===== src/rtl/bcd_pkg.sv =====
// Shared BCD constants, the per-edge operation select and nibble validation
// used by the N-digit BCD counter slice.
package bcd_pkg;

  localparam int unsigned BCD_NIBBLE_W  = 4;
  localparam logic [3:0]  BCD_MAX_DIGIT = 4'd9;

  typedef enum logic [1:0] {
    OP_HOLD,
    OP_CLEAR,
    OP_LOAD,
    OP_STEP
  } bcd_op_e;

  function automatic logic bcd_nibble_valid(input logic [BCD_NIBBLE_W-1:0] n);
    return n <= BCD_MAX_DIGIT;
  endfunction

endpackage


===== src/rtl/bcd_digit_step.sv =====
// Single BCD digit increment/decrement cell; carry_out flags a 9->0 (up)
// or 0->9 (down) transition so the next digit can step.
module bcd_digit_step
  import bcd_pkg::*;
(
  input  logic [BCD_NIBBLE_W-1:0] digit,
  input  logic                    step,
  input  logic                    down,
  output logic [BCD_NIBBLE_W-1:0] digit_next,
  output logic                    carry_out
);

  always_comb begin
    digit_next = digit;
    carry_out  = 1'b0;
    if (step) begin
      if (down) begin
        if (digit == '0) begin
          digit_next = BCD_MAX_DIGIT;
          carry_out  = 1'b1;
        end else begin
          digit_next = digit - 4'd1;
        end
      end else begin
        if (digit >= BCD_MAX_DIGIT) begin
          digit_next = '0;
          carry_out  = 1'b1;
        end else begin
          digit_next = digit + 4'd1;
        end
      end
    end
  end

endmodule


===== src/rtl/bcd_counter_ndigit.sv =====
// Registered N-digit packed-BCD up/down counter with clear, sanitising load,
// wrap/saturate mode, terminal-count pulse and leading-zero blank mask.
module bcd_counter_ndigit
  import bcd_pkg::*;
#(
  parameter int unsigned                    DIGITS      = 5,
  parameter bit                             SATURATE    = 1'b0,
  parameter logic [BCD_NIBBLE_W*DIGITS-1:0] RESET_VALUE = '0
) (
  input  logic                           clk,
  input  logic                           reset,
  input  logic                           clear,
  input  logic                           load,
  input  logic [BCD_NIBBLE_W*DIGITS-1:0] load_value,
  input  logic                           enable,
  input  logic                           down,
  output logic [BCD_NIBBLE_W*DIGITS-1:0] count,
  output logic                           tc,
  output logic                           load_err,
  output logic [DIGITS-1:0]              blank_mask
);

  localparam int unsigned W = BCD_NIBBLE_W * DIGITS;

  logic [W-1:0]      count_q;
  logic [W-1:0]      count_nxt;
  logic [W-1:0]      stepped;
  logic [W-1:0]      loaded;
  logic [DIGITS-1:0] step;
  logic [DIGITS-1:0] carry;
  logic              load_bad;
  logic              tc_nxt;
  logic              err_nxt;
  bcd_op_e           op;

  // Bit i set when digits DIGITS-1..i are all zero; bit 0 never blanks.
  function automatic logic [DIGITS-1:0] blank_of(input logic [W-1:0] v);
    logic [DIGITS-1:0] m;
    logic              all_zero;
    m        = '0;
    all_zero = 1'b1;
    for (int unsigned i = DIGITS - 1; i >= 1; i--) begin
      all_zero = all_zero & (v[i*BCD_NIBBLE_W +: BCD_NIBBLE_W] == '0);
      m[i]     = all_zero;
    end
    return m;
  endfunction

  assign step[0] = enable;

  for (genvar i = 0; i < DIGITS; i++) begin : g_digit
    if (i > 0) begin : g_chain
      assign step[i] = carry[i-1];
    end
    bcd_digit_step u_step (
      .digit      (count_q[i*BCD_NIBBLE_W +: BCD_NIBBLE_W]),
      .step       (step[i]),
      .down       (down),
      .digit_next (stepped[i*BCD_NIBBLE_W +: BCD_NIBBLE_W]),
      .carry_out  (carry[i])
    );
  end

  // Invalid nibbles are forced to 0 so count never holds a non-BCD digit.
  always_comb begin
    loaded   = '0;
    load_bad = 1'b0;
    for (int unsigned i = 0; i < DIGITS; i++) begin
      if (bcd_nibble_valid(load_value[i*BCD_NIBBLE_W +: BCD_NIBBLE_W]))
        loaded[i*BCD_NIBBLE_W +: BCD_NIBBLE_W] = load_value[i*BCD_NIBBLE_W +: BCD_NIBBLE_W];
      else
        load_bad = 1'b1;
    end
  end

  always_comb begin
    if (clear)       op = OP_CLEAR;
    else if (load)   op = OP_LOAD;
    else if (enable) op = OP_STEP;
    else             op = OP_HOLD;
  end

  always_comb begin
    count_nxt = count_q;
    tc_nxt    = 1'b0;
    err_nxt   = 1'b0;
    case (op)
      OP_CLEAR: count_nxt = '0;
      OP_LOAD: begin
        count_nxt = loaded;
        err_nxt   = load_bad;
      end
      OP_STEP: begin
        tc_nxt = carry[DIGITS-1];
        if (!(SATURATE && carry[DIGITS-1]))
          count_nxt = stepped;
      end
      default: ;
    endcase
  end

  always_ff @(posedge clk or posedge reset) begin
    if (reset) begin
      count_q    <= RESET_VALUE;
      tc         <= 1'b0;
      load_err   <= 1'b0;
      blank_mask <= blank_of(RESET_VALUE);
    end else begin
      count_q    <= count_nxt;
      tc         <= tc_nxt;
      load_err   <= err_nxt;
      blank_mask <= blank_of(count_nxt);
    end
  end

  assign count = count_q;

endmodule


===== config.mk =====
export PLATFORM = ihp-sg13g2
export DESIGN_NAME = bcd_counter_ndigit
export DESIGN_NICKNAME = d
export VERILOG_FILES = /design/src/rtl/bcd_pkg.sv /design/src/rtl/bcd_digit_step.sv /design/src/rtl/bcd_counter_ndigit.sv
export SDC_FILE = /design/constraint.sdc
export NUM_CORES = 1
export LEC_CHECK = 0
export ABC_CLOCK_PERIOD_IN_PS = 1600
export BUFFER_PORTS_ARGS = -buffer_cell sg13g2_buf_4
export CAP_MARGIN = 30
export CELL_PAD_IN_SITES_DETAIL_PLACEMENT = 1
export CELL_PAD_IN_SITES_GLOBAL_PLACEMENT = 2
export CORE_MARGIN = 24
export CORE_UTILIZATION = 31
export CTS_CLUSTER_SIZE = 7
export DETAILED_ROUTE_END_ITERATION = 8
export HOLD_SLACK_MARGIN = 0.05
export PLACE_DENSITY_LB_ADDON = 0.12
export SKIP_LAST_GASP = 1
export SLEW_MARGIN = 20
export SYNTH_ARGS = -nofsm -noshare
export SYNTH_HDL_FRONTEND = slang
export SYNTH_SLANG_ARGS = --single-unit

===== constraint.sdc =====
create_clock -name clk -period 1.6 [get_ports clk]
set_input_delay 0.08 -clock clk [delete_from_list [all_inputs] [get_ports clk]]
set_output_delay 0.08 -clock clk [all_outputs]
set_load 0.01 [all_outputs]

==> results of run 1 <==
synth_stat cells:
cell type	instances	area [µm²]
o21ai_1	41	372
dfrbpq_1	26	1270
inv_1	24	131
nor2_1	24	174
nand2_1	23	167
nor3_1	21	191
buf_1	19	138
a21oi_1	17	154
nor2b_1	16	145
nand3_1	14	127
nand3b_1	13	165
a221oi_1	10	145
and2_1	10	90.7
a22oi_1	9	97.6
and3_1	8	102
nor4_1	7	76.2
or2_1	7	63.5
a21o_1	6	76.2
nand4_1	6	65.3
or3_1	6	76.2
buf_4	5	72.6
nand2b_1	5	45.4
xnor2_1	4	58.1
buf_2	3	27.2
mux2_1	3	54.4
or4_1	3	43.5
and4_1	2	29.0
buf_8	2	47.2
or3_2	2	29.0
mux2_2	1	20.0
nor4_2	1	21.8
or2_2	1	10.9
or4_2	1	16.3
tielo	1	7.26
worst paths after layout:
kind                                            from                       to  cells past startpoint
worst max-delay path            count[2]$_DFFE_PP0P_  blank_mask[1]$_DFF_PP1_                     10
worst min-delay path                   load_value[3]     count[3]$_DFFE_PP0P_                      3
worst max register to register  count[2]$_DFFE_PP0P_  blank_mask[1]$_DFF_PP1_                     10
worst min register to register   count[19]$_DFF_PP0_      count[19]$_DFF_PP0_                      2
max in group asynchronous                      reset       count[7]$_DFF_PP0_                      4
min in group asynchronous                      reset      count[10]$_DFF_PP0_                      2
state kept, by name, indices dropped and copies added (netlist names):
register and flops:
count 20, tc 1, load_err 1, blank_mask 4
report_power, final:
group | internal [mW] | switching, mW | total, mW
Clock | 0.120 | 0.162 | 0.282
Combinational | 0.226 | 0.244 | 0.470
Sequential | 0.924 | 0.0169 | 0.941
repair_timing:
action,4_1_cts,5_1_grt
hold endpoints to repair,1,0
cloned,0,0
setup endpoints to repair,4,7
hold buffers,1,0
gates resized for setup,7,3
pin swaps,13,8
setup buffers,10,11
kinds of logic after synthesis:
group,count (synthesis),share of synthesized area (%)
multiplexers,4,1.72
XOR/XNOR,4,1.35
buffers and inverters,53,9.63
other,1,0.168
AND/OR/NAND/NOR,170,38.0
AO/OA/AOI/OAI,83,19.6
flip-flops,26,29.5
through the flow:
| stage | TNS, ns | worst slack, ns |
|---|---|---|
| after detailed placement | -0.340 | -0.160 |
| after floorplan | -0.0344 | -0.0309 |
| after global routing | -0.905 | -0.266 |
| after CTS | -0.218 | -0.0915 |
| after global placement | -0.120 | -0.0737 |
| final | -0.353 | -0.150 |
cell type report:
cell class | instances | area share, %
clock buffer | 5 | 1.25
clock inverter | 2 | 0.187
inverter | 24 | 2.24
multi-input combinational | 261 | 46.1
sequential | 26 | 22.0
tie | 1 | 0.125
timing repair buffer | 163 | 28.1
critical path, stage by stage, from the launching register on:
cell and delay [ns]:
dfrbpq_1 0.19, or3_1 0.17, mux2_2 0.18, buf_1 0.08, buf_2 0.13, nor2_1 0.05, mux2_1 0.12, a221oi_1 0.21
o21ai_1 0.13, or4_1 0.22, or3_1 0.16
layer usage:
layer	vias to the layer above	track usage, %	wire, µm
Metal5	-	0	0
Metal4	0	0	328
Metal3	37	10.7	6100
Metal2	1327	15.2	6630
Metal1	1513	-	-
==> flow_metrics.tcl, run 1 <==
set metrics [dict create \
    layout_common_cells "buf_1 (102), buf_4 (57), o21ai_1 (41)" \
    clk_pin_slew_ns 0.05 \
    fillers 1044 \
    synthCells 341 \
    gp_congestion 0.496 \
    yosys_register_bits 26 \
    utilization_pct 43.7 \
    wl_per_cell_um 27.1 \
    power_density_nw_per_um2 291 \
    synth_fp_nets 367 \
    antenna_found_initial 0 \
    tap_cells 0 \
    route.detailed.drc 0 \
    layout_commonest_cell "buf_1" \
    drv_slew 0 \
    status "finished, violations left" \
    timing.final.ws_setup_ns -0.150 \
    finalHoldViolations 0 \
    vias 2877 \
    dp.cells 458 \
    cts.sinks 26 \
    dp_hpwl_mm 10.9 \
    finalSetupViolations 4 \
    finalNonFillerCells 482 \
    path_class "reg2reg" \
    grt_overflow 0 \
    rsz0062_at_grt "yes" \
    regToRegSetupSlack_ns -0.15 \
    worstPathArrival_ns 1.83 \
    die_h_um 166 \
    clkLatencyLatePin_ns 0.20 \
    via_per_inst 5.97 \
    start_util_pct 32.3 \
    grt_pass1_vias 3097 \
    fmax_ghz 0.572 \
    cp-start-kind "flop" \
    holdWs_ns 0.0912 \
    core_um2 13300 \
    cts-htree-levels 2 \
    die_width_um 166 \
    slew_headroom_pct 86.3 \
    drv_cap 0 \
    synth_area_per_cell_um2 12.6 \
    ys_warn_count 1 \
    placed_cell_area_um2 5560 \
    die-area_um2 27500 \
    regArea_um2 1280 \
    min_period_ns 1.75 \
    min_path_type "in2reg" \
    skew_ns 0.0110 \
    cts_tree "done" \
    wirelength_mm 13.1 \
    peakVddDrop_mv 3.87 \
    ioPinCount 53 \
    p_total_mw 1.69 \
    yosysUniqueCellTypes 34 \
    grt_usage_pct 6.37 \
    grt_pass1_wl_mm 20.6 \
    drtPass1Iterations 4 \
    grt_max_degree 9 \
    n_antenna_cell 0 \
    crit_path_end_kind "flop" \
    nets 508 \
    cts_buffers 5 \
    io_buffers 51 \
    ys_seq_area_share_pct 29.5 \
    antenna_left 0 \
    clock_path_buffers 2 \
    cp_max_fo 8 \
    worst_pin_slew_ns 0.343 \
    multi_input_area_um2 2690 \
    drv_fanout 0 \
    leakage_nw 447 \
    synth_area_um2 4310 \
    period_share_pct 109 \
    rows 30 \
    drt_iter0_markers 113 \
    cp.required_ns 1.68 \
    root_buffer "buf_4" \
    violations "negative setup slack" \
    final_area_um2 5820 \
    layout-drive-gt1-share_pct 17.4 \
    synthToLayoutAreaGrowth_pct 35.0 \
]
Power figures use the tool's default switching activity.
==> run 2: changes to the inputs <==
--- a/config.mk
+++ b/config.mk
@@ -16,7 +16,6 @@
 export DETAILED_ROUTE_END_ITERATION = 8
 export HOLD_SLACK_MARGIN = 0.05
 export PLACE_DENSITY_LB_ADDON = 0.12
-export SKIP_LAST_GASP = 1
 export SLEW_MARGIN = 20
 export SYNTH_ARGS = -nofsm -noshare
 export SYNTH_HDL_FRONTEND = slang
==> run 2 against run 1 <==
  * The run still ends with negative setup slack unresolved
  * Via count is 0.10% lower
  * Count of clock-buffer cells in the layout unchanged
  * Utilization decreased by 0.055 points
  * Design area decreased by 0.12%
  * Routed wire length is essentially flat
  * Maximum frequency about the same
  * Flip-flop and latch count is the same
  * Sequential power about the same
  * Worst hold slack worse by 0.00075 ns
  * Sequential share of layout area about the same
  * Combinational power about the same
  * Cell count down 0.21%
  * Largest power group unchanged
==> flow_metrics.tcl, run 2 (synthesis gave the netlist of run 1 again) <==
set metrics [dict create \
    cts.sinks 26 \
    grt_pass1_vias 3092 \
    layout-drive-gt1-share_pct 17.5 \
    dr_wl_metal4_um 315 \
    gp_congestion 0.496 \
    pwr-share-comb_pct 27.8 \
    clk_pin_slew_ns 0.05 \
    peakVddDrop_mv 3.87 \
    timing.final.ws_setup_ns -0.150 \
    clkLatencyLatePin_ns 0.20 \
    min_path_type "in2reg" \
    drt_iter0_markers 90 \
    wirelength_mm 13.1 \
    io_buffers 51 \
    nets 507 \
    cts_tree "done" \
    antenna_found_initial 0 \
    p_total_mw 1.69 \
    largest_reg_flops 20 \
    post-place-ws_ns -0.160 \
    n_antenna_cell 0 \
    worstPathArrival_ns 1.83 \
    rsz0062_at_grt "yes" \
    worst_pin_slew_ns 0.344 \
    power_density_nw_per_um2 291 \
    ioPinCount 53 \
    layout_common_cells "buf_1 (101), buf_4 (57), o21ai_1 (41)" \
    die-area_um2 27500 \
    internal_power_mw 1.27 \
    root_buffer "buf_4" \
    multi_input_area_um2 2690 \
    grt_usage_pct 6.37 \
    path_class "reg2reg" \
    layout_commonest_cell "buf_1" \
    skew_ns 0.0105 \
    wl_per_cell_um 27.1 \
    clock_path_buffers 2 \
    routed.top_layer "Metal4" \
    vias 2874 \
    crit_path_end_kind "flop" \
    start_util_pct 32.3 \
    drv_slew 0 \
    regArea_um2 1280 \
    route.detailed.drc 0 \
    net-switching-power_mw 0.422 \
    min_period_ns 1.75 \
    cp.required_ns 1.68 \
    cts_buffers 5 \
    drt-metal2-wl_mm 6.63 \
    tap_cells 0 \
    grt_overflow 0 \
    fillers 1046 \
    fmax_ghz 0.571 \
    finalHoldViolations 0 \
    violations "negative setup slack" \
    p_seq_share_pct 55.6 \
    grt_pass1_wl_mm 20.6 \
    utilization_pct 43.6 \
    period_share_pct 109 \
    via_per_inst 5.98 \
    dp_hpwl_mm 10.9 \
    drv_cap 0 \
    cp-start-kind "flop" \
    core_um2 13300 \
    wl_metal3_mm 6.11 \
    grt_max_degree 9 \
    slew_headroom_pct 86.3 \
    cts-htree-levels 2 \
    synthToLayoutAreaGrowth_pct 34.8 \
    cp_max_fo 8 \
    fin_setup_tns_ns -0.395 \
    p_clk_share_pct 16.6 \
    leakage_nw 447 \
    finalSetupViolations 4 \
    antenna_left 0 \
    swShare_pct 24.9 \
    status "finished, violations left" \
    drtPass1Iterations 4 \
    drv_fanout 0 \
    die_width_um 166 \
    rows 30 \
    die_h_um 166 \
]
run 2: cell count changes in the layout (fill, tap and decap cells not counted):
cell	delta
buf_1	-1
run 2: critical path, stage by stage, from the launching register on:
cell and delay (ns):
dfrbpq_1 0.19, or3_1 0.17, mux2_2 0.18, buf_1 0.08
buf_2 0.13, nor2_1 0.05, mux2_1 0.12, a221oi_1 0.21
o21ai_1 0.13, or4_1 0.22, or3_1 0.16
run 2: worst paths after layout:
path,from,endpoint,slack [ns],cells past startpoint
worst max-delay path,count[2]$_DFFE_PP0P_,blank_mask[1]$_DFF_PP1_,-0.15,10
worst max register to register,count[2]$_DFFE_PP0P_,blank_mask[1]$_DFF_PP1_,-0.15,10
worst min register to register,count[19]$_DFF_PP0_,count[19]$_DFF_PP0_,0.41,2
max in group asynchronous,reset,count[7]$_DFF_PP0_,0.94,4
min in group asynchronous,reset,count[10]$_DFF_PP0_,0.23,2
worst min-delay path,load_value[3],count[3]$_DFFE_PP0P_,0.09,3
run 2: area by class of cell:
class / count / share of cell area, %
Multi-Input combinational cell: 261 / 46.2
Timing Repair Buffer: 162 / 28.0
Sequential cell: 26 / 22.0
Inverter: 24 / 2.25
Clock buffer: 5 / 1.25
Clock inverter: 2 / 0.187
Tie cell: 1 / 0.125
run 2: what timing repair did:
item / in CTS / in global routing
setup buffers: 10 / 10
setup endpoints to repair: 4 / 7
gates resized for setup: 8 / 2
hold buffers: 1 / 0
endpoints found under the hold margin: 1 / 0
pin swaps: 13 / 8
run 2: power groups by stage:
stage / combinational (mW) / sequential, mW / clock [mW]
after floorplan: 0.245 / 0.959 / 0
after global placement: 0.445 / 0.953 / 0
after detailed placement: 0.451 / 0.954 / 0
after CTS: 0.465 / 0.942 / 0.288
after global routing: 0.523 / 0.944 / 0.314
final: 0.470 / 0.941 / 0.282
run 2: metal layers:
layer | vias to the layer above | global-route usage (%)
Metal5 | - | 0
Metal4 | 0 | 0
Metal3 | 34 | 10.7
Metal2 | 1331 | 15.2
Metal1 | 1509 | -
run 2: through the flow:
stage	instances	area (µm²)	hold slack, ns
after floorplan	341	4420	0.195
after global placement	458	5560	0.255
after detailed placement	458	5560	0.257
after CTS	475	5760	0.0766
after global routing	481	5820	0.0735
final	481	5820	0.0904
==> run 3: changes to the inputs <==
--- a/config.mk
+++ b/config.mk
@@ -8,10 +8,8 @@
 export ABC_CLOCK_PERIOD_IN_PS = 1600
 export BUFFER_PORTS_ARGS = -buffer_cell sg13g2_buf_4
 export CAP_MARGIN = 30
-export CELL_PAD_IN_SITES_DETAIL_PLACEMENT = 1
-export CELL_PAD_IN_SITES_GLOBAL_PLACEMENT = 2
 export CORE_MARGIN = 24
-export CORE_UTILIZATION = 31
+export CORE_UTILIZATION = 50
 export CTS_CLUSTER_SIZE = 7
 export DETAILED_ROUTE_END_ITERATION = 8
 export HOLD_SLACK_MARGIN = 0.05
==> run 3 against run 2 <==
  * The flow still finishes with violations (negative setup slack)
  * Global-route usage rose by 1.2 points
  * Critical path depth did not move
  * Non-clock buffer count fell by 14
  * Routed wire length fell by 15%
  * Sequential share of layout area rose by 0.66 points
  * First-iteration DRC count rose to 2.7 times the previous value
  * Maximum frequency fell by 1.2%
  * Clock skew fell by 0.0015 ns
  * Count of clock-buffer cells in the layout did not move
  * Worst hold slack got worse by 0.016 ns
  * Sequential power rose by 0.5%
  * Largest cell class unchanged
  * Register-to-register slack got worse by 0.02 ns
==> flow_metrics.tcl, run 3 (synthesis gave the netlist of run 1 again) <==
set metrics [dict create \
    status "finished, violations left" \
    violations "negative setup slack" \
    antenna_left 0 \
    cp_max_fo 4 \
    cts-htree-levels 2 \
    drv_fanout 0 \
    wl_per_cell_um 23.9 \
    worst_pin_slew_ns 0.290 \
    wl_metal3_mm 4.76 \
    p_seq_share_pct 56.8 \
    root_buffer "buf_4" \
    die_width_um 141 \
    rsz0062_at_grt "yes" \
    leakage_nw 179 \
    crit_path_end_kind "flop" \
    gp_congestion 0.536 \
    drv_cap 0 \
    pwr-share-comb_pct 27.1 \
    swShare_pct 23.9 \
    net-switching-power_mw 0.399 \
    grt_usage_pct 7.57 \
    layout-drive-gt1-share_pct 18.8 \
    nets 493 \
    layout_commonest_cell "buf_1" \
    cts_tree "done" \
    vias 2864 \
    utilization_pct 70.6 \
    timing.final.ws_setup_ns -0.172 \
    internal_power_mw 1.27 \
    wirelength_mm 11.1 \
    dp_hpwl_mm 8.85 \
    route.detailed.drc 0 \
    min_period_ns 1.77 \
    grt_pass1_vias 2793 \
    power_density_nw_per_um2 293 \
    synthToLayoutAreaGrowth_pct 31.8 \
    fillers 431 \
    grt_max_degree 9 \
    fin_setup_tns_ns -0.477 \
    finalSetupViolations 4 \
    clk_pin_slew_ns 0.05 \
    peakVddDrop_mv 3.05 \
    rows 23 \
    finalHoldViolations 0 \
    grt_overflow 0 \
    tap_cells 0 \
    dr_wl_metal4_um 672 \
    largest_reg_flops 20 \
    min_path_type "in2reg" \
    clock_path_buffers 2 \
    fmax_ghz 0.564 \
    ioPinCount 53 \
    p_total_mw 1.67 \
    layout_common_cells "buf_1 (86), buf_4 (58), o21ai_1 (41)" \
    worstPathArrival_ns 1.86 \
    via_per_inst 6.13 \
    io_buffers 51 \
    cts_buffers 5 \
    drtPass1Iterations 4 \
    cts.sinks 26 \
    core_um2 8050 \
    cp-start-kind "flop" \
    slew_headroom_pct 88.4 \
    die-area_um2 19800 \
    cp.required_ns 1.68 \
    p_clk_share_pct 16.1 \
    antenna_found_initial 0 \
    period_share_pct 111 \
    drv_slew 0 \
    drt-metal2-wl_mm 5.72 \
    die_h_um 141 \
    path_class "reg2reg" \
    start_util_pct 53.5 \
    skew_ns 0.00903 \
    grt_pass1_wl_mm 17.3 \
    clkLatencyLatePin_ns 0.21 \
    n_antenna_cell 0 \
    drt_iter0_markers 239 \
]
## run 3: layout make-up
class                      instances  area [µm²]  area share [%]
clock inverter                     2        10.9           0.191
timing repair buffer             148        1500            26.3
inverter                          24         131            2.30
multi-input combinational        261        2680            47.1
tie                                1        7.26           0.128
sequential                        26        1290            22.7
clock buffer                       5        72.6            1.28
## run 3: final timing paths
kind | start | end | slack [ns] | cells after the start
max reg2reg | count[6]$_DFF_PP0_ | blank_mask[1]$_DFF_PP1_ | -0.17 | 10
max in group asynchronous | reset | count[18]$_DFF_PP0_ | 0.96 | 4
min | load_value[3] | count[3]$_DFFE_PP0P_ | 0.07 | 3
max | count[6]$_DFF_PP0_ | blank_mask[1]$_DFF_PP1_ | -0.17 | 10
min in group asynchronous | reset | count[10]$_DFF_PP0_ | 0.22 | 2
min reg2reg | count[19]$_DFF_PP0_ | count[19]$_DFF_PP0_ | 0.42 | 2
## run 3: stage by stage
stage                     hold slack, ns  setup slack [ns]  instance area, µm²  cells
after CTS                         0.0729           -0.0583                5590    457
after detailed placement           0.255            -0.104                5410    441
final                             0.0742            -0.172                5690    467
after global placement             0.248           -0.0277                5410    441
after floorplan                    0.195           -0.0309                4420    341
after global routing              0.0764            -0.269                5690    467
## run 3: power groups by stage
stage	registers [mW]	logic [mW]	clock network, mW
after floorplan	0.959	0.245	0
after global placement	0.953	0.420	0
after detailed placement	0.954	0.427	0
after CTS	0.944	0.439	0.270
after global routing	0.947	0.499	0.293
final	0.946	0.452	0.268
## run 3: what timing repair did
item	4_1_cts	5_1_grt
hold buffers	1	0
setup buffers	8	12
hold endpoints to repair	1	0
resized for setup	5	8
pin swaps	12	18
gates cloned	0	0
endpoints found under the setup margin	3	5
## run 3: worst max-delay path, stage by stage (launching register included)
cell,delay (ns)
dfrbpq_2,0.21
nor4_2,0.18
a22oi_1,0.15
buf_1,0.11
buf_1,0.07
nor4_2,0.12
mux2_1,0.20
o21ai_1,0.11
nand3_1,0.11
or4_1,0.25
or3_1,0.14
## run 3: routing by layer
metal	share of wire [%]	vias to the layer above	GRT usage (%)
Metal4	6.0	0	0.327
Metal2	51	1272	19.1
Metal3	43	118	11.7
Metal1	-	1474	-
Metal5	0	-	0
